This run uses the IHP SG13G2 PDK with a modified .lib file. The gates' delay, capacitance and power values were changed, so the results differ from those of the original IHP SG13G2. The other PDK files (.lef, .gds, wire RC) are unchanged.

File: config.mk
export PLATFORM = ihp-sg13g2
export DESIGN_NAME = aud_rate_engine_flat
export DESIGN_NICKNAME = d
export VERILOG_FILES = /design/src/rtl/aud_rate_engine_if.sv /design/src/rtl/aud_rate_engine.sv /design/src/flat_wrapper.sv
export SDC_FILE = /design/constraint.sdc
export NUM_CORES = 1
export LEC_CHECK = 0
export BUFFER_PORTS_ARGS = -buffer_cell sg13g2_buf_2
export CORE_ASPECT_RATIO = 1.4
export CORE_UTILIZATION = 55
export CTS_BUF_LIST = sg13g2_buf_2 sg13g2_buf_4 sg13g2_buf_8
export DETAILED_ROUTE_END_ITERATION = 8
export LIB_FILES = /design/modified/sg13g2_stdcell_typ_1p20V_25C.lib
export PLACE_DENSITY_LB_ADDON = 0.15
export SLEW_MARGIN = 0
export SYNTH_ARGS = -nofsm -noshare
export SYNTH_HDL_FRONTEND = slang
export SYNTH_SLANG_ARGS = --single-unit
File: constraint.sdc
create_clock -name i_clk -period 2.3 [get_ports i_clk]
set_input_delay 0.23 -clock i_clk [delete_from_list [all_inputs] [get_ports i_clk]]
set_output_delay 0.23 -clock i_clk [all_outputs]
set_load 0.05 [all_outputs]
File: src/rtl/aud_rate_engine_if.sv
// SRAM read port and player-side signals of the playback-rate engine.
// The engine uses the master modport; the SRAM/player side uses the slave modport.
interface aud_rate_engine_if #(
  parameter int DATA_W = 16,
  parameter int ADDR_W = 20
);
  logic              i_daclrck;
  logic [DATA_W-1:0] i_sram_data;
  logic [ADDR_W-1:0] o_sram_addr;
  logic [DATA_W-1:0] o_dac_data;
  logic              o_player_en;
  logic              o_done;

  modport master (
    input  i_daclrck,
    input  i_sram_data,
    output o_sram_addr,
    output o_dac_data,
    output o_player_en,
    output o_done
  );

  modport slave (
    output i_daclrck,
    output i_sram_data,
    input  o_sram_addr,
    input  o_dac_data,
    input  o_player_en,
    input  o_done
  );
endinterface

File: src/rtl/aud_rate_engine.sv
// Fractional-step playback engine: one SRAM-backed output sample per DAC frame.
// Define AUD_RATE_ENGINE_INTERP_EN for linear interpolation; default build is zero-order hold.
module aud_rate_engine #(
  parameter int DATA_W = 16,
  parameter int ADDR_W = 20,
  parameter int INT_W  = 4,
  parameter int FRAC_W = 4
) (
  input  logic                    i_clk,
  input  logic                    i_rst_n,
  input  logic                    i_start,
  input  logic                    i_pause,
  input  logic                    i_stop,
  input  logic                    i_reverse,
  input  logic [INT_W+FRAC_W-1:0] i_step,
  input  logic [ADDR_W-1:0]       i_start_addr,
  input  logic [ADDR_W-1:0]       i_end_addr,
  aud_rate_engine_if.master       bus
);
  localparam int POS_W  = ADDR_W + FRAC_W;
  localparam int STEP_W = INT_W + FRAC_W;
  localparam int PROD_W = DATA_W + FRAC_W + 1;

  typedef enum logic [2:0] {
    ST_IDLE   = 3'd0,
    ST_WAIT   = 3'd1,
    ST_FETCH0 = 3'd2,
    ST_FETCH1 = 3'd3,
    ST_CALC   = 3'd4,
    ST_PAUSE  = 3'd5
  } state_t;

  state_t            state_r;
  logic              lrck_prev_r;
  logic [POS_W-1:0]  pos_r;
  logic [STEP_W-1:0] step_r;
  logic              rev_r;
  logic [DATA_W-1:0] d0_r;
  logic [ADDR_W-1:0] sram_addr_r;
  logic [DATA_W-1:0] dac_data_r;
  logic              player_en_r;
  logic              done_r;

  logic              frame_edge_s;
  logic [ADDR_W-1:0] ia_s;
  logic [POS_W:0]    step_ext_s;
  logic [POS_W:0]    npos_s;
  logic [ADDR_W-1:0] nia_s;
  logic              clip_end_s;
  logic [DATA_W-1:0] sample_s;
  logic [ADDR_W-1:0] next_addr_s;

  assign frame_edge_s = lrck_prev_r & ~bus.i_daclrck;
  assign ia_s         = pos_r[POS_W-1:FRAC_W];

  // Extra top bit of npos_s holds the carry (forward) or borrow (reverse).
  assign step_ext_s = {{(POS_W+1-STEP_W){1'b0}}, step_r};
  assign npos_s     = rev_r ? ({1'b0, pos_r} - step_ext_s) : ({1'b0, pos_r} + step_ext_s);
  assign nia_s      = npos_s[POS_W-1:FRAC_W];
  assign clip_end_s = npos_s[POS_W] | (rev_r ? (nia_s < i_start_addr) : (nia_s > i_end_addr));

`ifdef AUD_RATE_ENGINE_INTERP_EN
  logic                     at_end_s;
  logic [DATA_W-1:0]        d1_s;
  logic [FRAC_W-1:0]        fr_s;
  logic signed [DATA_W:0]   diff_s;
  logic signed [PROD_W-1:0] prod_s;
  logic signed [PROD_W-1:0] sum_s;
  logic [FRAC_W:0]          sum_unused_s;

  // At the last sample there is no right neighbour, so it interpolates with itself.
  assign at_end_s    = (ia_s == i_end_addr);
  assign next_addr_s = at_end_s ? ia_s : (ia_s + {{(ADDR_W-1){1'b0}}, 1'b1});
  assign d1_s        = at_end_s ? d0_r : bus.i_sram_data;
  assign fr_s        = pos_r[FRAC_W-1:0];
  assign diff_s      = $signed({d1_s[DATA_W-1], d1_s}) - $signed({d0_r[DATA_W-1], d0_r});
  assign prod_s      = $signed({{FRAC_W{diff_s[DATA_W]}}, diff_s})
                     * $signed({{(DATA_W+1){1'b0}}, fr_s});
  // Result always lies between d0 and d1, so dropping the top bits is exact.
  assign sum_s       = $signed({{(FRAC_W+1){d0_r[DATA_W-1]}}, d0_r}) + (prod_s >>> FRAC_W);
  assign {sum_unused_s, sample_s} = sum_s;
`else
  assign next_addr_s = ia_s;
  assign sample_s    = d0_r;
`endif

  assign bus.o_sram_addr = sram_addr_r;
  assign bus.o_dac_data  = dac_data_r;
  assign bus.o_player_en = player_en_r;
  assign bus.o_done      = done_r;

  // Frame sequencer, position datapath and all registered outputs.
  always_ff @(posedge i_clk or negedge i_rst_n) begin
    if (!i_rst_n) begin
      state_r     <= ST_IDLE;
      lrck_prev_r <= 1'b1;
      pos_r       <= '0;
      step_r      <= '0;
      rev_r       <= 1'b0;
      d0_r        <= '0;
      sram_addr_r <= '0;
      dac_data_r  <= '0;
      player_en_r <= 1'b0;
      done_r      <= 1'b0;
    end else begin
      lrck_prev_r <= bus.i_daclrck;
      done_r      <= 1'b0;
      if (i_stop) begin
        state_r     <= ST_IDLE;
        pos_r       <= '0;
        sram_addr_r <= '0;
        dac_data_r  <= '0;
        player_en_r <= 1'b0;
      end else begin
        case (state_r)
          ST_IDLE: begin
            dac_data_r <= '0;
            if (i_start) begin
              pos_r       <= i_reverse ? {i_end_addr, {FRAC_W{1'b0}}} : {i_start_addr, {FRAC_W{1'b0}}};
              player_en_r <= 1'b1;
              state_r     <= ST_WAIT;
            end else begin
              player_en_r <= 1'b0;
            end
          end
          ST_WAIT: begin
            if (frame_edge_s) begin
              step_r <= i_step;
              rev_r  <= i_reverse;
              if (i_pause) begin
                player_en_r <= 1'b0;
                state_r     <= ST_PAUSE;
              end else begin
                sram_addr_r <= ia_s;
                state_r     <= ST_FETCH0;
              end
            end else begin
              state_r <= ST_WAIT;
            end
          end
          ST_FETCH0: begin
            sram_addr_r <= next_addr_s;
            state_r     <= ST_FETCH1;
          end
          ST_FETCH1: begin
            d0_r    <= bus.i_sram_data;
            state_r <= ST_CALC;
          end
          ST_CALC: begin
            dac_data_r <= sample_s;
            if (clip_end_s) begin
              done_r      <= 1'b1;
              player_en_r <= 1'b0;
              pos_r       <= '0;
              state_r     <= ST_IDLE;
            end else begin
              pos_r   <= npos_s[POS_W-1:0];
              state_r <= ST_WAIT;
            end
          end
          ST_PAUSE: begin
            if (frame_edge_s && !i_pause) begin
              step_r      <= i_step;
              rev_r       <= i_reverse;
              player_en_r <= 1'b1;
              sram_addr_r <= ia_s;
              state_r     <= ST_FETCH0;
            end else begin
              state_r <= ST_PAUSE;
            end
          end
          default: begin
            state_r     <= ST_IDLE;
            player_en_r <= 1'b0;
            dac_data_r  <= '0;
          end
        endcase
      end
    end
  end
endmodule

File: src/flat_wrapper.sv
// flat-port wrapper written by rule: the top's interface ports become plain ports
module aud_rate_engine_flat 
#(
  parameter int DATA_W = 16,
  parameter int ADDR_W = 20,
  parameter int INT_W  = 4,
  parameter int FRAC_W = 4
)
  (i_clk, i_rst_n, i_start, i_pause, i_stop, i_reverse, i_step, i_start_addr, i_end_addr, bus_i_daclrck, bus_i_sram_data, bus_o_sram_addr, bus_o_dac_data, bus_o_player_en, bus_o_done);
  aud_rate_engine_if #(.DATA_W(DATA_W), .ADDR_W(ADDR_W)) bus_i ();
  input  logic i_clk;
  input  logic i_rst_n;
  input  logic i_start;
  input  logic i_pause;
  input  logic i_stop;
  input  logic i_reverse;
  input  logic [INT_W+FRAC_W-1:0] i_step;
  input  logic [ADDR_W-1:0] i_start_addr;
  input  logic [ADDR_W-1:0] i_end_addr;
  input wire logic [$bits(bus_i.i_daclrck)-1:0] bus_i_daclrck;
  input wire logic [$bits(bus_i.i_sram_data)-1:0] bus_i_sram_data;
  output wire logic [$bits(bus_i.o_sram_addr)-1:0] bus_o_sram_addr;
  output wire logic [$bits(bus_i.o_dac_data)-1:0] bus_o_dac_data;
  output wire logic [$bits(bus_i.o_player_en)-1:0] bus_o_player_en;
  output wire logic [$bits(bus_i.o_done)-1:0] bus_o_done;
  assign bus_i.i_daclrck = bus_i_daclrck;
  assign bus_i.i_sram_data = bus_i_sram_data;
  assign bus_o_sram_addr = bus_i.o_sram_addr;
  assign bus_o_dac_data = bus_i.o_dac_data;
  assign bus_o_player_en = bus_i.o_player_en;
  assign bus_o_done = bus_i.o_done;
  aud_rate_engine #(.DATA_W(DATA_W), .ADDR_W(ADDR_W), .INT_W(INT_W), .FRAC_W(FRAC_W)) u_core (.i_clk(i_clk), .i_rst_n(i_rst_n), .i_start(i_start), .i_pause(i_pause), .i_stop(i_stop), .i_reverse(i_reverse), .i_step(i_step), .i_start_addr(i_start_addr), .i_end_addr(i_end_addr), .bus(bus_i));
endmodule
File: ihp-sg13g2_excerpts/config.mk
# Some lines of ihp-sg13g2/config.mk
# The design's config.mk overrides what is set with ?=.
export DONT_USE_CELLS += \
sg13g2_lgcp_1 \
sg13g2_sighold \
sg13g2_slgcp_1 \
sg13g2_dfrbp_2
export MIN_ROUTING_LAYER    ?= Metal2
export MAX_ROUTING_LAYER    ?= Metal5
File: ihp-sg13g2_excerpts/tech.lef
# Some lines of ihp-sg13g2/lef/sg13g2_tech.lef
LAYER Metal2
  TYPE ROUTING ;
  DIRECTION VERTICAL ;
  PITCH 0.48 ;
  WIDTH 0.20 ;
END Metal2
LAYER Metal3
  TYPE ROUTING ;
  DIRECTION HORIZONTAL ;
  PITCH 0.42 ;
  WIDTH 0.20 ;
END Metal3
LAYER Metal4
  TYPE ROUTING ;
  DIRECTION VERTICAL ;
  PITCH 0.48 ;
  WIDTH 0.20 ;
END Metal4
LAYER Metal5
  TYPE ROUTING ;
  DIRECTION HORIZONTAL ;
  PITCH 0.42 ;
  WIDTH 0.20 ;
END Metal5
# Some lines of ihp-sg13g2/lef/sg13g2_stdcell.lef
SITE CoreSite
  CLASS CORE ;
  SIZE 0.48 BY 3.78 ;
END CoreSite
File: ihp-sg13g2_excerpts/setRC.tcl
# Some lines of ihp-sg13g2/setRC.tcl
# Resistance in kohm and capacitance in pF, per um of wire. Final timing uses extracted values instead.
set_layer_rc -layer Metal2 -resistance 2.53519E-03 -capacitance 1.69121E-04
set_layer_rc -layer Metal3 -resistance 1.54329E-03 -capacitance 1.82832E-04
set_layer_rc -layer Metal4 -resistance 6.31424E-04 -capacitance 1.66454E-04
set_layer_rc -layer Metal5 -resistance 6.84051E-04 -capacitance 8.57431E-05
set_wire_rc -signal -resistance 2.07259E-03 -capacitance 1.73072E-04
set_wire_rc -clock -resistance 2.48603E-03 -capacitance 1.44812E-04
File: ihp-sg13g2_excerpts/modified/cells.lib
/* Modified .lib (not the original IHP SG13G2 values) */
/* An excerpt, not the whole library; the values are the modified ones that the flow read. It holds,
   for a selection of cell families, the type with the most instances after synthesis of run 1. Some
   cells of the worst setup path after synthesis of run 1 are included. Some of that path's arcs
   have their delay table, with only the index points near the path's slews and loads. Where several
   tables fit an arc's edges, the slowest sets its delay; tables that set no delay on this path are
   left out. The other tables are samples, cut to their first index points. Other cells, attributes
   and tables are omitted. */
/* /design/modified/sg13g2_stdcell_typ_1p20V_25C.lib (modified) */
library (sg13g2_stdcell_typ_1p20V_25C) {
  delay_model : table_lookup;
  capacitive_load_unit (1,pf);
  leakage_power_unit : "1pW";
  time_unit : "1ns";
  voltage_unit : "1V";
  input_threshold_pct_fall : 50;
  input_threshold_pct_rise : 50;
  nom_voltage : 1.2;
  output_threshold_pct_fall : 50;
  output_threshold_pct_rise : 50;
  slew_lower_threshold_pct_fall : 20;
  slew_lower_threshold_pct_rise : 20;
  slew_upper_threshold_pct_fall : 80;
  slew_upper_threshold_pct_rise : 80;
  power_lut_template (POWER_7x7ds1) {
    variable_1 : input_transition_time;
    variable_2 : total_output_net_capacitance;
  }
  lu_table_template (TIMING_DELAY_7x7ds1) {
    variable_1 : input_net_transition;
    variable_2 : total_output_net_capacitance;
  }
  power_lut_template (passive_POWER_7x1ds1) {
    variable_1 : input_transition_time;
  }
  cell (sg13g2_a21o_1) {
    area : 12.7008;
    pin (X) {
      direction : "output";
      function : "((A1*A2)+B1)";
      timing () {
        related_pin : "B1";
        timing_sense : positive_unate;
        timing_type : combinational;
        when : "(A1 * !A2)";
        cell_fall (TIMING_DELAY_7x7ds1) {
          index_1 ("0.0186, 0.0966");
          index_2 ("0.001, 0.0234");
          values ( \
            "0.0477743, 0.0820191", \
            "0.0649515, 0.0993936" \
          );
        }
      }
    }
    pin (A1) {
      direction : "input";
      capacitance : 0.00293499;
      rise_capacitance : 0.00292678;
      fall_capacitance : 0.00294321;
    }
    pin (A2) {
      direction : "input";
      capacitance : 0.00303193;
      rise_capacitance : 0.0030795;
      fall_capacitance : 0.00298434;
    }
    pin (B1) {
      direction : "input";
      capacitance : 0.00284216;
      rise_capacitance : 0.00291164;
      fall_capacitance : 0.00277269;
    }
  }
  cell (sg13g2_a21oi_1) {
    area : 9.072;
    cell_leakage_power : 78.9891;
    pin (Y) {
      direction : "output";
      function : "!((A1*A2)+B1)";
      internal_power () {
        related_pin : "B1";
        rise_power (POWER_7x7ds1) {
          index_1 ("0.0186, 0.0966");
          index_2 ("0.001, 0.0234, 0.039");
          values ( \
            "0.00187406, 0.00224798, 0.00221348", \
            "0.00182439, 0.00204001, 0.00208015" \
          );
        }
      }
    }
    pin (A1) {
      direction : "input";
      capacitance : 0.00325503;
      rise_capacitance : 0.00322479;
      fall_capacitance : 0.00328527;
    }
    pin (A2) {
      direction : "input";
      capacitance : 0.00329345;
      rise_capacitance : 0.00334349;
      fall_capacitance : 0.00324341;
    }
    pin (B1) {
      direction : "input";
      capacitance : 0.00310855;
      rise_capacitance : 0.0031847;
      fall_capacitance : 0.00303241;
    }
  }
  cell (sg13g2_and2_1) {
    area : 9.072;
    cell_leakage_power : 68.805;
    pin (X) {
      direction : "output";
      function : "(A*B)";
    }
    pin (A) {
      direction : "input";
      capacitance : 0.00241543;
      rise_capacitance : 0.00241715;
      fall_capacitance : 0.0024137;
    }
    pin (B) {
      direction : "input";
      capacitance : 0.00240931;
      rise_capacitance : 0.00246002;
      fall_capacitance : 0.0023586;
    }
  }
  cell (sg13g2_and4_1) {
    area : 14.5152;
    pin (X) {
      direction : "output";
      function : "(A*B*C*D)";
      timing () {
        related_pin : "B";
        timing_sense : positive_unate;
        timing_type : combinational;
        cell_fall (TIMING_DELAY_7x7ds1) {
          index_1 ("0.0186, 0.0966");
          index_2 ("0.001, 0.0234");
          values ( \
            "0.0400357, 0.0734883", \
            "0.061788, 0.0958328" \
          );
        }
      }
    }
    pin (A) {
      direction : "input";
      capacitance : 0.00225128;
      rise_capacitance : 0.00223858;
      fall_capacitance : 0.00226398;
    }
    pin (B) {
      direction : "input";
      capacitance : 0.002371;
      rise_capacitance : 0.00240375;
      fall_capacitance : 0.00233824;
    }
    pin (C) {
      direction : "input";
      capacitance : 0.00236663;
      rise_capacitance : 0.00240822;
      fall_capacitance : 0.00232504;
    }
    pin (D) {
      direction : "input";
      capacitance : 0.00237419;
      rise_capacitance : 0.00242475;
      fall_capacitance : 0.00232362;
    }
  }
  cell (sg13g2_buf_1) {
    area : 7.2576;
    cell_leakage_power : 68.3965;
    pin (X) {
      direction : "output";
      function : "A";
    }
    pin (A) {
      direction : "input";
      capacitance : 0.00215022;
      rise_capacitance : 0.00217809;
      fall_capacitance : 0.00212235;
    }
  }
  cell (sg13g2_buf_2) {
    area : 9.072;
    pin (X) {
      direction : "output";
      function : "A";
      timing () {
        related_pin : "A";
        timing_sense : positive_unate;
        timing_type : combinational;
        cell_fall (TIMING_DELAY_7x7ds1) {
          index_1 ("0.0186, 0.0966");
          index_2 ("0.001, 0.0468");
          values ( \
            "0.0347972, 0.0698638", \
            "0.0554774, 0.0912849" \
          );
        }
      }
    }
    pin (A) {
      direction : "input";
      capacitance : 0.0024883;
      rise_capacitance : 0.00252985;
      fall_capacitance : 0.00244674;
    }
  }
  cell (sg13g2_dfrbpq_1) {
    area : 48.9888;
    cell_leakage_power : 239.943;
    pin (Q) {
      direction : "output";
      function : "IQ";
      timing () {
        related_pin : "CLK";
        timing_sense : non_unate;
        timing_type : rising_edge;
        cell_fall (TIMING_DELAY_7x7ds1) {
          index_1 ("0.0186, 0.0966");
          index_2 ("0.001, 0.0234");
          values ( \
            "0.0971996, 0.131744", \
            "0.120893, 0.155517" \
          );
        }
      }
    }
    pin (CLK) {
      direction : "input";
      capacitance : 0.00274198;
      rise_capacitance : 0.00293966;
      fall_capacitance : 0.00251136;
      internal_power () {
        rise_power (passive_POWER_7x1ds1) {
          index_1 ("0.0186, 0.0966");
          values ( \
            "0.0101631, 0.00980766" \
          );
        }
      }
    }
    pin (D) {
      direction : "input";
      capacitance : 0.00140542;
      rise_capacitance : 0.00139543;
      fall_capacitance : 0.00141542;
    }
    pin (RESET_B) {
      direction : "input";
      capacitance : 0.00503579;
      rise_capacitance : 0.00504562;
      fall_capacitance : 0.0050276;
    }
    ff (IQ,IQN) {
      clear : "RESET_B'";
      clocked_on : "CLK";
      next_state : "D";
    }
  }
  cell (sg13g2_inv_1) {
    area : 5.4432;
    cell_leakage_power : 42.2121;
    pin (Y) {
      direction : "output";
      function : "!(A)";
      timing () {
        related_pin : "A";
        timing_sense : negative_unate;
        timing_type : combinational;
        cell_rise (TIMING_DELAY_7x7ds1) {
          index_1 ("0.0186, 0.0966, 0.174");
          index_2 ("0.001, 0.0234");
          values ( \
            "0.0129558, 0.053485", \
            "0.025095, 0.0802488", \
            "0.0311594, 0.101449" \
          );
        }
      }
    }
    pin (A) {
      direction : "input";
      capacitance : 0.00332624;
      rise_capacitance : 0.00338627;
      fall_capacitance : 0.00326622;
    }
  }
  cell (sg13g2_mux2_1) {
    area : 18.144;
    cell_leakage_power : 150.267;
    pin (X) {
      direction : "output";
      function : "(!S*A0)+(S*A1)";
      timing () {
        related_pin : "A0";
        timing_sense : positive_unate;
        timing_type : combinational;
        cell_rise (TIMING_DELAY_7x7ds1) {
          index_1 ("0.0186, 0.0966");
          index_2 ("0.001, 0.0234");
          values ( \
            "0.068431, 0.1296", \
            "0.0991918, 0.160649" \
          );
        }
      }
    }
    pin (A0) {
      direction : "input";
      capacitance : 0.00258591;
      rise_capacitance : 0.0026254;
      fall_capacitance : 0.00254641;
    }
    pin (A1) {
      direction : "input";
      capacitance : 0.00268269;
      rise_capacitance : 0.00272202;
      fall_capacitance : 0.00264336;
    }
    pin (S) {
      direction : "input";
      capacitance : 0.00469679;
      rise_capacitance : 0.00473983;
      fall_capacitance : 0.00465375;
    }
  }
  cell (sg13g2_nand2_1) {
    area : 7.2576;
    cell_leakage_power : 39.8103;
    pin (Y) {
      direction : "output";
      function : "!(A*B)";
      internal_power () {
        related_pin : "B";
        rise_power (POWER_7x7ds1) {
          index_1 ("0.0186, 0.0966, 0.174");
          index_2 ("0.001, 0.0234, 0.039");
          values ( \
            "0.00164961, 0.00177438, 0.00175351", \
            "0.0015206, 0.00165926, 0.00166365", \
            "0.00161898, 0.00160711, 0.00163849" \
          );
        }
      }
    }
    pin (A) {
      direction : "input";
      capacitance : 0.0026262;
      rise_capacitance : 0.00266415;
      fall_capacitance : 0.00258824;
    }
    pin (B) {
      direction : "input";
      capacitance : 0.00271009;
      rise_capacitance : 0.00281739;
      fall_capacitance : 0.00260278;
    }
  }
  cell (sg13g2_nand4_1) {
    area : 10.8864;
    pin (Y) {
      direction : "output";
      function : "!(A*B*C*D)";
      timing () {
        related_pin : "D";
        timing_sense : negative_unate;
        timing_type : combinational;
        cell_fall (TIMING_DELAY_7x7ds1) {
          index_1 ("0.0186, 0.0966");
          index_2 ("0.001, 0.0234");
          values ( \
            "0.0688537, 0.216539", \
            "0.090299, 0.240688" \
          );
        }
      }
    }
    pin (A) {
      direction : "input";
      capacitance : 0.00261264;
      rise_capacitance : 0.00264125;
      fall_capacitance : 0.00258402;
    }
    pin (B) {
      direction : "input";
      capacitance : 0.00273941;
      rise_capacitance : 0.00282735;
      fall_capacitance : 0.00265146;
    }
    pin (C) {
      direction : "input";
      capacitance : 0.00275645;
      rise_capacitance : 0.00285596;
      fall_capacitance : 0.00265695;
    }
    pin (D) {
      direction : "input";
      capacitance : 0.0027294;
      rise_capacitance : 0.00284036;
      fall_capacitance : 0.00261845;
    }
  }
  cell (sg13g2_nor2_1) {
    area : 7.2576;
    cell_leakage_power : 77.1189;
    pin (Y) {
      direction : "output";
      function : "!(A+B)";
      timing () {
        related_pin : "A";
        timing_sense : negative_unate;
        timing_type : combinational;
        cell_rise (TIMING_DELAY_7x7ds1) {
          index_1 ("0.0186, 0.0966, 0.174");
          index_2 ("0.001, 0.0234");
          values ( \
            "0.0339778, 0.140063", \
            "0.0531446, 0.165272", \
            "0.0635591, 0.187269" \
          );
        }
      }
    }
    pin (A) {
      direction : "input";
      capacitance : 0.00310149;
      rise_capacitance : 0.00307242;
      fall_capacitance : 0.00313056;
    }
    pin (B) {
      direction : "input";
      capacitance : 0.00297744;
      rise_capacitance : 0.00305263;
      fall_capacitance : 0.00290225;
    }
  }
  cell (sg13g2_o21ai_1) {
    area : 9.072;
    cell_leakage_power : 107.644;
    pin (Y) {
      direction : "output";
      function : "!((A1+A2)*B1)";
      timing () {
        related_pin : "A1";
        timing_sense : negative_unate;
        timing_type : combinational;
        cell_rise (TIMING_DELAY_7x7ds1) {
          index_1 ("0.0186, 0.0966, 0.174");
          index_2 ("0.001, 0.0234");
          values ( \
            "0.0614942, 0.205737", \
            "0.0877204, 0.235549", \
            "0.104773, 0.261064" \
          );
        }
      }
    }
    pin (A1) {
      direction : "input";
      capacitance : 0.00350641;
      rise_capacitance : 0.00360275;
      fall_capacitance : 0.00341008;
    }
    pin (A2) {
      direction : "input";
      capacitance : 0.00347422;
      rise_capacitance : 0.00366864;
      fall_capacitance : 0.00327981;
    }
    pin (B1) {
      direction : "input";
      capacitance : 0.00333802;
      rise_capacitance : 0.0034316;
      fall_capacitance : 0.00324443;
    }
  }
  cell (sg13g2_or2_1) {
    area : 9.072;
    cell_leakage_power : 82.7244;
    pin (X) {
      direction : "output";
      function : "(A+B)";
      timing () {
        related_pin : "A";
        timing_sense : positive_unate;
        timing_type : combinational;
        cell_fall (TIMING_DELAY_7x7ds1) {
          index_1 ("0.0186, 0.0966");
          index_2 ("0.001, 0.0234, 0.039");
          values ( \
            "0.0778918, 0.132196, 0.162459", \
            "0.102554, 0.157549, 0.187839" \
          );
        }
      }
    }
    pin (A) {
      direction : "input";
      capacitance : 0.00271563;
      rise_capacitance : 0.00270523;
      fall_capacitance : 0.00272601;
    }
    pin (B) {
      direction : "input";
      capacitance : 0.00252683;
      rise_capacitance : 0.00258386;
      fall_capacitance : 0.0024698;
    }
  }
  cell (sg13g2_xnor2_1) {
    area : 14.5152;
    cell_leakage_power : 200.61;
    pin (Y) {
      direction : "output";
      function : "!(A^B)";
    }
    pin (A) {
      direction : "input";
      capacitance : 0.00511583;
      rise_capacitance : 0.00514603;
      fall_capacitance : 0.00508563;
    }
    pin (B) {
      direction : "input";
      capacitance : 0.00463036;
      rise_capacitance : 0.00464975;
      fall_capacitance : 0.00461098;
    }
  }
  cell (sg13g2_xor2_1) {
    area : 14.5152;
    pin (X) {
      direction : "output";
      function : "(A^B)";
      timing () {
        related_pin : "B";
        timing_sense : positive_unate;
        timing_type : combinational;
        when : "!A";
        cell_fall (TIMING_DELAY_7x7ds1) {
          index_1 ("0.0186, 0.0966");
          index_2 ("0.001, 0.0234, 0.039");
          values ( \
            "0.0655812, 0.11492, 0.143424", \
            "0.0908642, 0.141373, 0.170121" \
          );
        }
      }
    }
    pin (A) {
      direction : "input";
      capacitance : 0.0052282;
      rise_capacitance : 0.00529042;
      fall_capacitance : 0.00516596;
    }
    pin (B) {
      direction : "input";
      capacitance : 0.00467341;
      rise_capacitance : 0.00474726;
      fall_capacitance : 0.00459955;
    }
  }
}
The following results are with the modified .lib, not the original.
==> Word level (Yosys, flattened, before mapping) <==
Cells that the tools add are included.
Widths: inputs -> output; s select.
{ "word_totals": {"reg_bits": 91, "input_bits": 71} }
{ "classes": {"n_addsub": 2, "magnitude_cmp": 2, "eq_ne": 15, "n_mux": 37, "bitwise": 4, "n_reduce_logical": 13} }
{ "op_table": {"columns": ["operator", "count"], "rows": [
  ["$mux 24", 4],
  ["$mux 20", 4],
  ["$pmux 20 s3", 1],
  ["$pmux 24 s2", 1],
  ["$pmux 16 s2", 1],
  ["$add 24x8->25", 1],
  ["$mux 25", 1],
  ["$sub 24x8->25", 1],
  ["$gt 20x20->1", 1],
  ["$lt 20x20->1", 1],
  ["$pmux 3 s6", 1],
  ["$mux 16", 1],
  ["$mux 8", 2],
  ["$pmux 8 s2", 1],
  ["$mux 3", 5],
  ["$mux 1", 13],
  ["$ne 3x2->1 const B", 3],
  ["$ne 3x3->1 const B", 3],
  ["$ne 2x1->1 const B", 4],
  ["$reduce_and 4->1", 2],
  ["$eq 3x2->1 const B", 2],
  ["$eq 3x3->1 const B", 2],
  ["$pmux 1 s5", 1],
  ["$reduce_and 5->1", 1],
  ["other kinds (14)", 16]
]} }

==> Depth between registers and ports, before layout <==
Gate-level depths: netlist of run 1.
{ "depth": {"depth_word": 8, "ltp_mapped": 22} }

==> Worst setup path after synthesis of run 1 <==
No wires, ideal clock.
{ "synth_path": {"path_type": "reg2reg", "start": "reg u_core.step_r[1]", "end": "reg u_core.pos_r[23]", "setup_ns": 0.075, "arrival_ns": 1.688, "slack_ns": 0.537, "stages_incl_launch_ff": 21, "n_path_buf": 5, "period_less_slack_ns": 1.763, "cell_sequence": "dfrbpq_1 > buf_16 > or3_1 > a221oi_1 > buf_4 > or2_2 > nand4_1 > a21o_1 > buf_2 > a21o_1 > buf_4 > a221oi_1 > a21oi_1 > xor2_1 > or4_1 > or2_1 > o21ai_1 > nand2_1 > buf_2 > and4_1 > or3_1"} }
{ "synth_between": {"elab_chain_cells": 8} }
{ "synth_rtl": {"columns": ["item", "line", "text"], "rows": [
  ["from (decl)", "aud_rate_engine.sv:36", "logic [STEP_W-1:0] step_r;"],
  ["from (signal assigned)", "aud_rate_engine.sv:128", "step_r <= i_step;"],
  ["from (signal assigned)", "aud_rate_engine.sv:163", "step_r <= i_step;"],
  ["$add 24x8->25 or $sub 24x8->25 (tied branches)", "aud_rate_engine.sv:58", "assign npos_s = rev_r ? ({1'b0, pos_r} - step_ext_s) : ({1'b0, pos_r} + step_ext_s);"],
  ["$mux 25 *", "aud_rate_engine.sv:58", null],
  ["$gt 20x20->1 or $lt 20x20->1 (tied branches)", "aud_rate_engine.sv:60", "assign clip_end_s = npos_s[POS_W] | (rev_r ? (nia_s < i_start_addr) : (nia_s > i_end_addr));"],
  ["$mux 1", "aud_rate_engine.sv:60", null],
  ["$or 1x1->1", "aud_rate_engine.sv:60", null],
  ["$mux 24 *", "aud_rate_engine.sv:151", "if (clip_end_s) begin"],
  ["$pmux 24 s2 *", "aud_rate_engine.sv:115", "case (state_r)"],
  ["$mux 24 *", "aud_rate_engine.sv:108", "if (i_stop) begin"],
  ["to (signal assigned)", "aud_rate_engine.sv:119", "pos_r <= i_reverse ? {i_end_addr, {FRAC_W{1'b0}}} : {i_start_addr, {FRAC_W{1'b0}}};"],
  ["to (signal assigned)", "aud_rate_engine.sv:157", "pos_r <= npos_s[POS_W-1:0];"],
  ["to (decl)", "aud_rate_engine.sv:35", "logic [POS_W-1:0] pos_r;"]
]} }
Mark *: on every way between the ends. The rest lies on a longest branch, timed or not.
A chain may end at the register's enable or synchronous reset.

==> Worst setup path in the final report of run 1 <==
{ "layout_path": {"start": "reg u_core.step_r[0]", "end": "reg u_core.pos_r[10]"} }
The elaborated chain is that of the path after synthesis.

==> Cells and area after synthesis of run 1, for the excerpt's cell types <==
{ "synth_cell_usage": {"columns": ["cell_type", "count", "total_area_um2"], "rows": [
  ["nand2_1", 119, 863.7],
  ["a21oi_1", 100, 907.2],
  ["o21ai_1", 94, 852.8],
  ["dfrbpq_1", 91, 4458.0],
  ["buf_1", 73, 529.8],
  ["nor2_1", 70, 508.0],
  ["inv_1", 56, 304.8],
  ["xnor2_1", 33, 479.0],
  ["nand4_1", 33, 359.3],
  ["mux2_1", 32, 580.6],
  ["and2_1", 32, 290.3],
  ["a21o_1", 24, 304.8],
  ["buf_2", 16, 145.2],
  ["or2_1", 13, 117.9],
  ["xor2_1", 10, 145.2],
  ["and4_1", 8, 116.1],
  ["types not in the excerpt (20)", 254, 2995.8],
  ["all cells", 1058, 13958.4]
]} }

==> Worst setup path after synthesis of run 1, arc by arc <==
No wires, ideal clock.
{ "synth_path_start": {"path_type": "reg2reg", "launch_clk_at_ns": 0.0000} }
{ "synth_arcs": {"columns": ["cell_type", "pins", "edges", "in_slew_ns", "output_load_pF", "cell_delay_ns", "out_arrival_ns"], "rows": [
  ["dfrbpq_1", "CLK -> Q", "rise -> fall", 0.0000, 0.0159, 0.1146, 0.1146],
  ["buf_16", "A -> X", "fall -> fall", 0.0361, 0.0367, 0.0444, 0.1589],
  ["or3_1", "A -> X", "fall -> fall", 0.0133, 0.0092, 0.1331, 0.2920],
  ["a221oi_1", "A1 -> Y", "fall -> rise", 0.0442, 0.0037, 0.0742, 0.3662],
  ["buf_4", "A -> X", "rise -> rise", 0.0614, 0.0305, 0.0673, 0.4335],
  ["or2_2", "B -> X", "rise -> rise", 0.0277, 0.0118, 0.0706, 0.5041],
  ["nand4_1", "D -> Y", "rise -> fall", 0.0332, 0.0058, 0.1046, 0.6088],
  ["a21o_1", "B1 -> X", "fall -> fall", 0.0849, 0.0024, 0.0646, 0.6734],
  ["buf_2", "A -> X", "fall -> fall", 0.0142, 0.0247, 0.0518, 0.7251],
  ["a21o_1", "A2 -> X", "fall -> fall", 0.0285, 0.0034, 0.0590, 0.7841],
  ["buf_4", "A -> X", "fall -> fall", 0.0154, 0.0270, 0.0450, 0.8292],
  ["a221oi_1", "A2 -> Y", "fall -> rise", 0.0201, 0.0064, 0.0885, 0.9176],
  ["a21oi_1", "B1 -> Y", "rise -> fall", 0.0790, 0.0105, 0.0366, 0.9542],
  ["xor2_1", "B -> X", "fall -> fall", 0.0454, 0.0028, 0.0783, 1.0326],
  ["or4_1", "A -> X", "fall -> fall", 0.0370, 0.0058, 0.1774, 1.2100],
  ["or2_1", "A -> X", "fall -> fall", 0.0429, 0.0034, 0.0914, 1.3014],
  ["o21ai_1", "A1 -> Y", "fall -> rise", 0.0249, 0.0092, 0.1168, 1.4182],
  ["nand2_1", "B -> Y", "rise -> fall", 0.1177, 0.0024, 0.0587, 1.4768],
  ["buf_2", "A -> X", "fall -> fall", 0.0342, 0.0259, 0.0581, 1.5349],
  ["and4_1", "B -> X", "fall -> fall", 0.0297, 0.0027, 0.0457, 1.5806],
  ["or3_1", "B -> X", "fall -> fall", 0.0136, 0.0014, 0.1073, 1.6879]
]} }
{ "synth_capture": {"arrival_ns": 1.6879, "t_required_ns": 2.2247, "slack_ns": 0.5368} }

The following results are with the modified .lib, not the original.
==> results.md, run 1 <==
- Max Transition Viols Final: 0
- GR Overflow Total: 0
- Placed cells: between 1000 and 1500
- Drt wl/cell: around 28 um
- Net count, final: 1276
- Register area share after synthesis: 0.319
- Max-fanout violation count: 1
- Minimum clock period: 2.10 ns
- XOR/XNOR share of the synthesized area: 0.0447
- Worst Path Max Fanout: 8
- Final Cycle Share: 0.913
- N_taps: 0
- Sequential Power Share: 0.371
- Fmax: 0.476 GHz
- CP cell instances: nor4_2 > buf_2 > buf_1 > nand2_1 > nand2_1 > o21ai_1 > and2_1 > buf_1 > a221oi_1 > a21oi_1 > xor2_1 > or4_1 > nor4_1 > a221oi_1 > a21oi_1 > buf_1 > nand4_1 > a22oi_1
- Crit. End Element: flip-flop
- I/O Buffers: 108
- DPL Wire Length: approximately 27000 um
- Net Switching: 0.00294 W
- Final core utilization: 0.618
- Initial DRC Count: 640
- Placed Area: 14800 um^2
- Cell Area, Synth: 14000 um^2
- Combinational share of power: 0.507
- CP peak stage delay: 0.19 ns
- Antenna violations before repair: 0
- Internal power: 0.00363 W
- Fin. Hold Viols: 0
- CTS Hold Buffers Added: 0
- Die Wd: 170 um
- Synth cell types: 36
- Simple-gate share of the synthesized area: 0.285
- Worst-path clk slew: 0.02 ns
- Finish-stage setup viols: 0
- Relative slew slack: 0.890
- Vias per cell: 6.99
- P_leak: 341 nW
- Critical path launch point type: flip-flop
- Worst slew pin tran: 0.276 ns
- Num Clock Sinks: 91
- Cell mode on critical path: buf_1
- Worst min-delay path startpoint: u_core.bus.o_dac_data[2]$_DFFE_PN0P_
- Remaining DRCs: 0
- Fillers: 1425
- RSZ-0062 raised after global routing: false
- Core box area: 24800 um^2
- CTS buffer count: 17
- Reg2reg setup slack: 0.20 ns
- Synth Register Bits: 91
- Antenna Violating Nets Remaining: 0
- Total of max-cap violations: 0
- CTS tree: built
- Layout Cells excl Fill: 1208
- Clock power frac: 0.122
- Routability cong.: approximately 0.53
- Maximum number of pins on one net before global-route repair: 17
- Die Y-Extent: 224 um
- Final std cell area, no fill: 15300 um^2
- FF-to-FF path depth: 18
- Failing checks: max-fanout violations
- Power Dens Cells: 429 nW/um^2
- Post-Synthesis Cells: 1058
- Hold WS: 0.173 ns
- CTS root buffer: buf_8
- Skew-Pair Late Insertion Delay: 0.12 ns
- Pre-antenna DRT Iters: 5
- Worst vdd ir: 12.7 mV
- Antenna diode count: 0
- Mapped Nets: between 1000 and 1500
- I/O pin cnt: 109
- Sw Share: 0.447
- Layout cell share with drive strength beyond 1: 0.127
- CTS Buffer Depth: 2
- Compound-cell area share of the yosys netlist: 0.214
- Number of global-route vias before repair: around 8000
- Post-synthesis mux area share: 0.0445
- Starting Density: 0.563
- Critical path class: flip-flop to flip-flop
- Total GRT Usage: 0.121
- WL final: roughly 34000 um
- H-tree Lvls: 4
- Syn avg cell area: ~13 um^2
- Critical path's slowest cell: or4_1
- Number of synthesis warnings: 1
- Synth Flop Type: dfrbpq_1
- Full die area: 37900 um^2
- Outcome: finished with violations
- Worst Path Arrival: 2.14 ns
- Worst r2r src: u_core.step_r[0]$_DFFE_PN0P_
- Post-Route Setup TNS: 0 ns
- Hold Crit Class: flip-flop to flip-flop
- Setup Skew: between 0.007 and 0.008 ns
- R2r endpoint: u_core.pos_r[10]$_DFFE_PN0P_
- First-pass GRT wire length: around 53000 um
- Area grow syn2layout: 9.79%
- Req. time, crit path: 2.34 ns
- Main combinational cell family by area after synthesis: simple AND/OR/NAND/NOR gates
- Worst setup path startpoint: u_core.step_r[0]$_DFFE_PN0P_
- Row cnt: between 40 and 50
- DR vias: 8440
- CP endpoint: u_core.pos_r[10]$_DFFE_PN0P_
-- metrics by stage --
step / worst slack (ns) / total power (W)
global route: 0.00665 / 0.00701
finish: 0.200 / 0.00657
floorplan: 0.537 / 0.00485
CTS: 0.178 / 0.00645
global placement: 0.235 / 0.00560
detailed placement: 0.196 / 0.00562
-- cells in the mapped netlist (16+ instances only) --
| cell type | number | area (um^2) |
|---|---|---|
| a21o_1 | 24 | 305 |
| a21oi_1 | 100 | 907 |
| a221oi_1 | 29 | 421 |
| a22oi_1 | 42 | 456 |
| and2_1 | 32 | 290 |
| buf_1 | 73 | 530 |
| buf_2 | 16 | 145 |
| dfrbpq_1 | 91 | 4460 |
| inv_1 | 56 | 305 |
| mux2_1 | 32 | 581 |
| nand2_1 | 119 | 864 |
| nand2b_1 | 17 | 154 |
| nand3_1 | 43 | 390 |
| nand4_1 | 33 | 359 |
| nor2_1 | 70 | 508 |
| nor2b_1 | 21 | 191 |
| nor3_1 | 30 | 272 |
| o21ai_1 | 94 | 853 |
| xnor2_1 | 33 | 479 |
-- worst max-delay path, delay by kind of cell, from the launching register on --
kind / cells / cell delay, ns
buffers and inverters: 4 / 0.37
XOR/XNOR: 1 / 0.10
AND/OR/NAND/NOR: 7 / 0.88
flip-flops: 1 / 0.15
AO/OA/AOI/OAI: 6 / 0.54
-- layout by cell type (no fill, tap or decap), types with 3 or more instances in the layout --
cell        n
nor3_2      4
nand3b_1    5
nor4_2      4
buf_2     120
a21oi_2     3
o21ai_1    94
or3_1       7
nand2b_1   17
buf_1     114
and4_1      8
or2_1      13
nand3_1    43
a21o_1     24
nand2_1   119
nor3_1     29
a22oi_1    42
buf_8      18
mux2_1     32
nor2b_1    21
inv_1      56
and3_1     11
or4_1       9
xnor2_1    33
dfrbpq_1   91
a21oi_1   100
nor4_1     12
nor2_1     70
and2_1     32
a221oi_1   29
nand4_1    33
xor2_1     10
-- cell families after synthesis --
family | Yosys count
compound gates | 292
mux | 34
simple gates | 440
buf+inv | 158
flops | 91
xor+xnor | 43
-- state kept, by name, indices dropped and copies added (netlist names) --
register / flops
u_core.pos_r: 24
u_core.bus.o_sram_addr: 20
u_core.bus.o_dac_data: 16
u_core.d0_r: 16
u_core.step_r: 8
u_core.state_r: 3
u_core.bus.o_done: 1
u_core.bus.o_player_en: 1
u_core.lrck_prev_r: 1
u_core.rev_r: 1
-- power by group through the flow --
stage | clock, W | combinational (W) | sequential, W
6_report | 0.000803 | 0.00333 | 0.00243
5_1_grt | 0.000868 | 0.00368 | 0.00246
4_1_cts | 0.000814 | 0.00320 | 0.00243
3_5_place_dp | 0 | 0.00318 | 0.00244
3_3_place_gp | 0 | 0.00316 | 0.00244
2_1_floorplan | 0 | 0.00252 | 0.00233
-- how the worst min path moves through the flow --
stage | to | slack, ns | cells after the start
2_1_floorplan | u_core.bus.o_dac_data[0]$_DFFE_PN0P_ | 0.17 | 2
3_3_place_gp | u_core.bus.o_dac_data[12]$_DFFE_PN0P_ | 0.17 | 2
3_5_place_dp | u_core.bus.o_dac_data[2]$_DFFE_PN0P_ | 0.17 | 2
4_1_cts | u_core.lrck_prev_r$_DFF_PN1_ | 0.16 | 2
5_1_grt | u_core.lrck_prev_r$_DFF_PN1_ | 0.16 | 2
6_report | u_core.bus.o_dac_data[2]$_DFFE_PN0P_ | 0.17 | 2
-- what timing repair did --
| action | CTS | global route |
|---|---|---|
| resized for setup | 0 | 2 |
| setup buffers | 0 | 11 |
| endpoints found under the setup margin | 0 | 23 |
-- cell type report --
| type | instances | area [um^2] | share of cell area |
|---|---|---|---|
| Timing Repair Buffer | 230 | 1890 | 0.124 |
| Sequential cell | 91 | 4460 | 0.291 |
| Multi-Input combinational cell | 809 | 8220 | 0.537 |
| Inverter | 56 | 305 | 0.0199 |
| Clock buffer | 22 | 446 | 0.0291 |
-- metal layers --
| metal | up-vias | global-route usage | wire [um] |
|---|---|---|---|
| Metal1 | 4093 | - | - |
| Metal2 | 3932 | 0.306 | 16700 |
| Metal3 | 409 | 0.184 | 14800 |
| Metal4 | 6 | 0.00420 | 2790 |
| Metal5 | - | 0 | 69 |
(Power assumes the default switching activity.)
==> run 2: changes to the inputs <==
RECOVER_POWER = 100   (was not set)
The following results are with the modified .lib, not the original.
==> results.md, run 2 (synthesis gave the netlist of run 1 again) <==
- Outcome: finished with violations
- Failing checks: max-fanout violations
- Antenna Violating Nets Remaining: 0
- Worst Path Arrival: 2.14 ns
- Fin. Hold Viols: 0
- Finish-stage setup viols: 0
- N_taps: 0
- Sequential Area: between 4000 and 5000 um^2
- Metal4 wire length: 2870 um
- Worst-path clk slew: roughly 0.02 ns
- Post-Route Setup TNS: 0 ns
- Number of global-route vias before repair: 8011
- Net count, final: 1276
- Sequential Power Share: 0.371
- Multi-input logic area: around 8200 um^2
- Vias per cell: 7.02
- CTS tree: built
- Metal3 WL: 14900 um
- Core box area: 24800 um^2
- Combinational share of power: 0.506
- Starting Density: 0.563
- Fmax: 0.476 GHz
- Reg with most FFs: u_core.pos_r
- GR Overflow Total: 0
- CP Buf/Inv Count: 6
- I/O Buffers: 108
- Critical path's slowest cell: or3_1
- CP cell instances: buf_1 > nor2_1 > or3_1 > nand3_1 > nand3_1 > a21o_1 > a221oi_1 > buf_2 > buf_1 > mux2_2 > xor2_1 > buf_2 > buf_1 > nand2_1 > a221oi_1 > or2_1 > a221oi_1 > a21o_1 > buf_1 > nand4_1 > nand3_1
- Worst vdd ir: 12.6 mV
- CP top delay family: simple AND/OR/NAND/NOR gates
- CTS buffer count: 17
- Initial DRC Count: between 500 and 600
- Hold Crit Class: flip-flop to flip-flop
- Sw Share: 0.447
- Area grow syn2layout: 9.23%
- Most frequent cells in the layout: buf_1, nand2_1, a21oi_1, o21ai_1, dfrbpq_1
- Total of max-cap violations: 0
- Total design power: ~0.0066 W
- Final Cycle Share: 0.914
- Crit. End Element: flip-flop
- Worst Path Max Fanout: 8
- Skew-Pair Late Insertion Delay: 0.12 ns
- Antenna diode count: 0
- Relative slew slack: 0.888
- Remaining DRCs: 0
- P_leak: 341 nW
- Power Dens Cells: roughly 430 nW/um^2
- Layout cell share with drive strength beyond 1: 0.0927
- H-tree Lvls: 4
- Final std cell area, no fill: 15200 um^2
- Fillers: about 1400
- Worst slew pin tran: roughly 0.28 ns
- Critical path class: flip-flop to flip-flop
- Maximum number of pins on one net before global-route repair: 17
- Req. time, crit path: 2.34 ns
- Internal power: 0.00363 W
- Num Clock Sinks: just over 90
- WL final: 34400 um
- Setup Skew: 0.00810 ns
- DRT Metal2 WL: 16600 um
- Antenna violations before repair: 0
- Max FFs per register: 24
- First-pass GRT wire length: 52900 um
- Net Switching: 0.00293 W
- Pre-antenna DRT Iters: 5
- CTS root buffer: buf_8
- DR vias: 8475
- Total GRT Usage: 0.121
- Drt wl/cell: 28.5 um
- Row cnt: 49
- Clock power frac: 0.122
- Commonest non-fill, non-tap cell in the layout: buf_1
- Minimum clock period: around 2.1 ns
- Full die area: 37900 um^2
- Cell mode on critical path: buf_1
- Routability cong.: 0.528
- DPL Wire Length: 27400 um
- Placed Area: approximately 15000 um^2
- I/O pin cnt: 109
- Max Transition Viols Final: 0
- Final core utilization: 0.615
- Max-fanout violation count: 1
- Die Y-Extent: approximately 220 um
- CTS Buffer Depth: 2
- CP peak stage delay: 0.17 ns
- Die Wd: 170 um
- Critical path launch point type: flip-flop
- RSZ-0062 raised after global routing: false
run 2: worst paths after layout:
kind	from	end	slack (ns)	cells after the start
max reg2reg	u_core.step_r[1]$_DFFE_PN0P_	u_core.pos_r[21]$_DFFE_PN0P_	0.20	21
min in group asynchronous	i_rst_n	u_core.bus.o_sram_addr[8]$_DFFE_PN0P_	0.25	1
max in group asynchronous	i_rst_n	u_core.bus.o_dac_data[13]$_DFFE_PN0P_	1.45	6
min	u_core.bus.o_dac_data[2]$_DFFE_PN0P_	u_core.bus.o_dac_data[2]$_DFFE_PN0P_	0.17	2
min reg2reg	u_core.bus.o_dac_data[2]$_DFFE_PN0P_	u_core.bus.o_dac_data[2]$_DFFE_PN0P_	0.17	2
max	u_core.step_r[1]$_DFFE_PN0P_	u_core.pos_r[21]$_DFFE_PN0P_	0.20	21
run 2: metal layers:
| metal | share of wire | track usage | vias up |
|---|---|---|---|
| Metal5 | 0.00076 | 0 | - |
| Metal4 | 0.084 | 0.00420 | 4 |
| Metal3 | 0.43 | 0.184 | 431 |
| Metal2 | 0.48 | 0.306 | 3948 |
| Metal1 | - | - | 4092 |
run 2: layout make-up:
type / count / area share
clock buffer: 22 / 0.0293
multi-input combinational: 809 / 0.539
sequential: 91 / 0.292
inverter: 56 / 0.0200
timing repair buffer: 230 / 0.119
run 2: timing repair:
action                     CTS  global route
setup endpoints to repair    0            23
hold buffers                 0             0
gates resized for setup      0             2
setup buffers                0            11
run 2: power by group through the flow:
stage / Combinational, W / Sequential, W / Clock [W]
final: 0.00332 / 0.00244 / 0.000803
after global routing: 0.00367 / 0.00246 / 0.000868
after CTS: 0.00320 / 0.00243 / 0.000814
after detailed placement: 0.00318 / 0.00244 / 0
after global placement: 0.00316 / 0.00244 / 0
after floorplan: 0.00252 / 0.00233 / 0
run 2: worst reg2reg max path: stages, from the launching register on:
cell and delay [ns]:
dfrbpq_1 0.13, buf_1 0.10, nor2_1 0.07, or3_1 0.17
nand3_1 0.08, nand3_1 0.14, a21o_1 0.11, a221oi_1 0.09
buf_2 0.06, buf_1 0.06, mux2_2 0.17, xor2_1 0.08
buf_2 0.06, buf_1 0.04, nand2_1 0.04, a221oi_1 0.05
or2_1 0.09, a221oi_1 0.11, a21o_1 0.10, buf_1 0.10
nand4_1 0.11, nand3_1 0.05
run 2: through the flow:
| stage | hold slack (ns) | instances | worst slack (ns) |
|---|---|---|---|
| 5_1_grt | 0.166 | 1208 | 0.0159 |
| 4_1_cts | 0.161 | 1197 | 0.178 |
| 2_1_floorplan | 0.172 | 1058 | 0.537 |
| 3_5_place_dp | 0.173 | 1175 | 0.196 |
| 3_3_place_gp | 0.170 | 1175 | 0.235 |
| 6_report | 0.172 | 1208 | 0.197 |
==> run 3: changes to the inputs <==
CORE_UTILIZATION = 30   (was 55)
The following results are with the modified .lib, not the original.
==> results.md, run 3 (synthesis gave the netlist of run 1 again) <==
- Minimum clock period: between 2 and 2.5 ns
- Antenna Violating Nets Remaining: 0
- CTS Buffer Depth: 2
- Internal power: about 0.0036 W
- Combinational share of power: 0.514
- Reg with most FFs: u_core.pos_r
- Hold Crit Class: flip-flop to flip-flop
- CP peak stage delay: 0.27 ns
- Worst r2r src: u_core.step_r[2]$_DFFE_PN0P_
- WL final: 39800 um
- Drt wl/cell: 32.7 um
- N_taps: 0
- CTS root buffer: buf_8
- GR Overflow Total: 0
- Skew-Pair Late Insertion Delay: roughly 0.12 ns
- Relative slew slack: 0.861
- Final core utilization: 0.332
- Total GRT Usage: 0.0839
- Max-fanout violation count: 1
- Placed Area: 14900 um^2
- Max FFs per register: 24
- Area grow syn2layout: 9.72%
- Initial DRC Count: 590
- I/O pin cnt: 109
- Clock power frac: 0.121
- DR vias: 8249
- Max Transition Viols Final: 0
- CP endpoint: u_core.pos_r[1]$_DFFE_PN0P_
- Sw Share: 0.453
- Number of global-route vias before repair: 8160
- Num Clock Sinks: 91
- Cell mode on critical path: a21o_1
- Commonest non-fill, non-tap cell in the layout: buf_1
- Worst-path clk slew: 0.02 ns
- First-pass GRT wire length: 59700 um
- Net Switching: 0.00302 W
- Finish-stage setup viols: 0
- Full die area: roughly 63000 um^2
- FF-to-FF path depth: 18
- Failing checks: max-fanout violations
- Post-Route Setup TNS: 0 ns
- Setup Skew: 0.00535 ns
- Reg2reg setup slack: 0.19 ns
- CTS Hold Buffers Added: 0
- Die Y-Extent: between 200 and 300 um
- RSZ-0062 raised after global routing: false
- Sequential Power Share: 0.366
- Worst slew pin tran: about 0.35 ns
- Most frequent cells in the layout: buf_1, nand2_1, a21oi_1, o21ai_1, dfrbpq_1
- I/O Buffers: between 100 and 150
- CP cell instances: or4_1 > o21ai_1 > a21o_1 > nand4_1 > a21o_1 > a21o_1 > nand2_1 > mux2_1 > xnor2_1 > o21ai_1 > or4_1 > a221oi_1 > buf_2 > a21o_1 > buf_2 > buf_1 > nand4_1 > nand3_1
- R2r endpoint: u_core.pos_r[1]$_DFFE_PN0P_
- Antenna diode count: 0
- Worst Path Max Fanout: 8
- Critical path launch point type: flip-flop
- Worst setup path startpoint: u_core.step_r[2]$_DFFE_PN0P_
- Req. time, crit path: 2.34 ns
- Critical path's slowest cell: or4_1
- Pre-antenna DRT Iters: 5
- Final Cycle Share: 0.918
- Total of max-cap violations: 0
- Core box area: 46100 um^2
- Net count, final: 1283
- Row cnt: 67
- Worst Path Arrival: between 2 and 2.5 ns
- P_leak: 968 nW
- Power Dens Cells: 435 nW/um^2
- Worst vdd ir: 5.22 mV
- DPL Wire Length: roughly 33000 um
- Maximum number of pins on one net before global-route repair: 17
- Antenna violations before repair: 0
- CTS buffer count: 17
- Fin. Hold Viols: 0
- Routability cong.: 0.516
- H-tree Lvls: 4
- Starting Density: 0.303
- Outcome: finished with violations
- CTS tree: built
- Layout cell share with drive strength beyond 1: 0.0922
- Vias per cell: 6.79
- Final std cell area, no fill: 15300 um^2
- Fmax: about 0.47 GHz
- Remaining DRCs: 0
- Crit. End Element: flip-flop
- Die Wd: 217 um
- Critical path class: flip-flop to flip-flop
-- run 3: cell count changes in the layout (fill, tap and decap cells not counted), sizes merged --
cell | before | now
buf | 252 | 259
-- run 3: how the worst min path moves through the flow --
stage / end / slack (ns) / cells past startpoint / start
4_1_cts: u_core.lrck_prev_r$_DFF_PN1_ / 0.15 / 2 / bus_i_daclrck
2_1_floorplan: u_core.bus.o_dac_data[0]$_DFFE_PN0P_ / 0.17 / 2 / u_core.d0_r[0]$_DFFE_PN0P_
5_1_grt: u_core.lrck_prev_r$_DFF_PN1_ / 0.15 / 2 / bus_i_daclrck
6_report: u_core.bus.o_dac_data[0]$_DFFE_PN0P_ / 0.17 / 2 / u_core.bus.o_dac_data[0]$_DFFE_PN0P_
3_5_place_dp: u_core.bus.o_dac_data[12]$_DFFE_PN0P_ / 0.17 / 2 / u_core.bus.o_dac_data[12]$_DFFE_PN0P_
3_3_place_gp: u_core.bus.o_dac_data[0]$_DFFE_PN0P_ / 0.17 / 2 / u_core.bus.o_dac_data[0]$_DFFE_PN0P_
-- run 3: per-layer routing --
layer | vias to the layer above | GRT usage | wire length (um)
Metal1 | 4108 | - | -
Metal2 | 3856 | 0.224 | 21300
Metal4 | 0 | 0.00314 | 2330
Metal5 | - | 0 | 0
Metal3 | 285 | 0.120 | 16100
-- run 3: per-stage QoR --
| stage | total power (W) | std cells | worst slack (ns) | hold WS (ns) |
|---|---|---|---|---|
| 2_1_floorplan | 0.00485 | 1058 | 0.537 | 0.172 |
| 3_3_place_gp | 0.00585 | 1190 | 0.159 | 0.169 |
| 4_1_cts | 0.00668 | 1212 | 0.125 | 0.147 |
| 3_5_place_dp | 0.00582 | 1190 | 0.141 | 0.171 |
| 6_report | 0.00667 | 1215 | 0.189 | 0.173 |
| 5_1_grt | 0.00721 | 1215 | 0.00549 | 0.148 |
-- run 3: layout make-up --
class                   count  area (um^2)
repair buffers            237         1900
flip-flops and latches     91         4460
inverters                  56          305
clock buffers              22          446
fillers                  3192        30800
multi-input cells         809         8210
-- run 3: critical path, delay by kind of cell, from the launching register on --
kind                      cells  cell delay (ns)
xor gates and xnor gates      1             0.12
muxes                         1             0.15
buffers and inverters         3             0.17
AOI/OAI and AO/OA             7             0.64
and+or+nand+nor               6             0.79
DFF                           1             0.15
-- run 3: power groups by stage --
stage / logic (W) / registers [W] / clock network (W)
after floorplan: 0.00252 / 0.00233 / 0
after global placement: 0.00340 / 0.00245 / 0
after detailed placement: 0.00337 / 0.00245 / 0
after CTS: 0.00340 / 0.00244 / 0.000842
after global routing: 0.00384 / 0.00247 / 0.000906
final: 0.00343 / 0.00244 / 0.000804
-- run 3: repair_timing --
item | 4_1_cts | 5_1_grt
resized for setup | 0 | 3
setup buffers | 0 | 3
endpoints found under the setup margin | 0 | 17
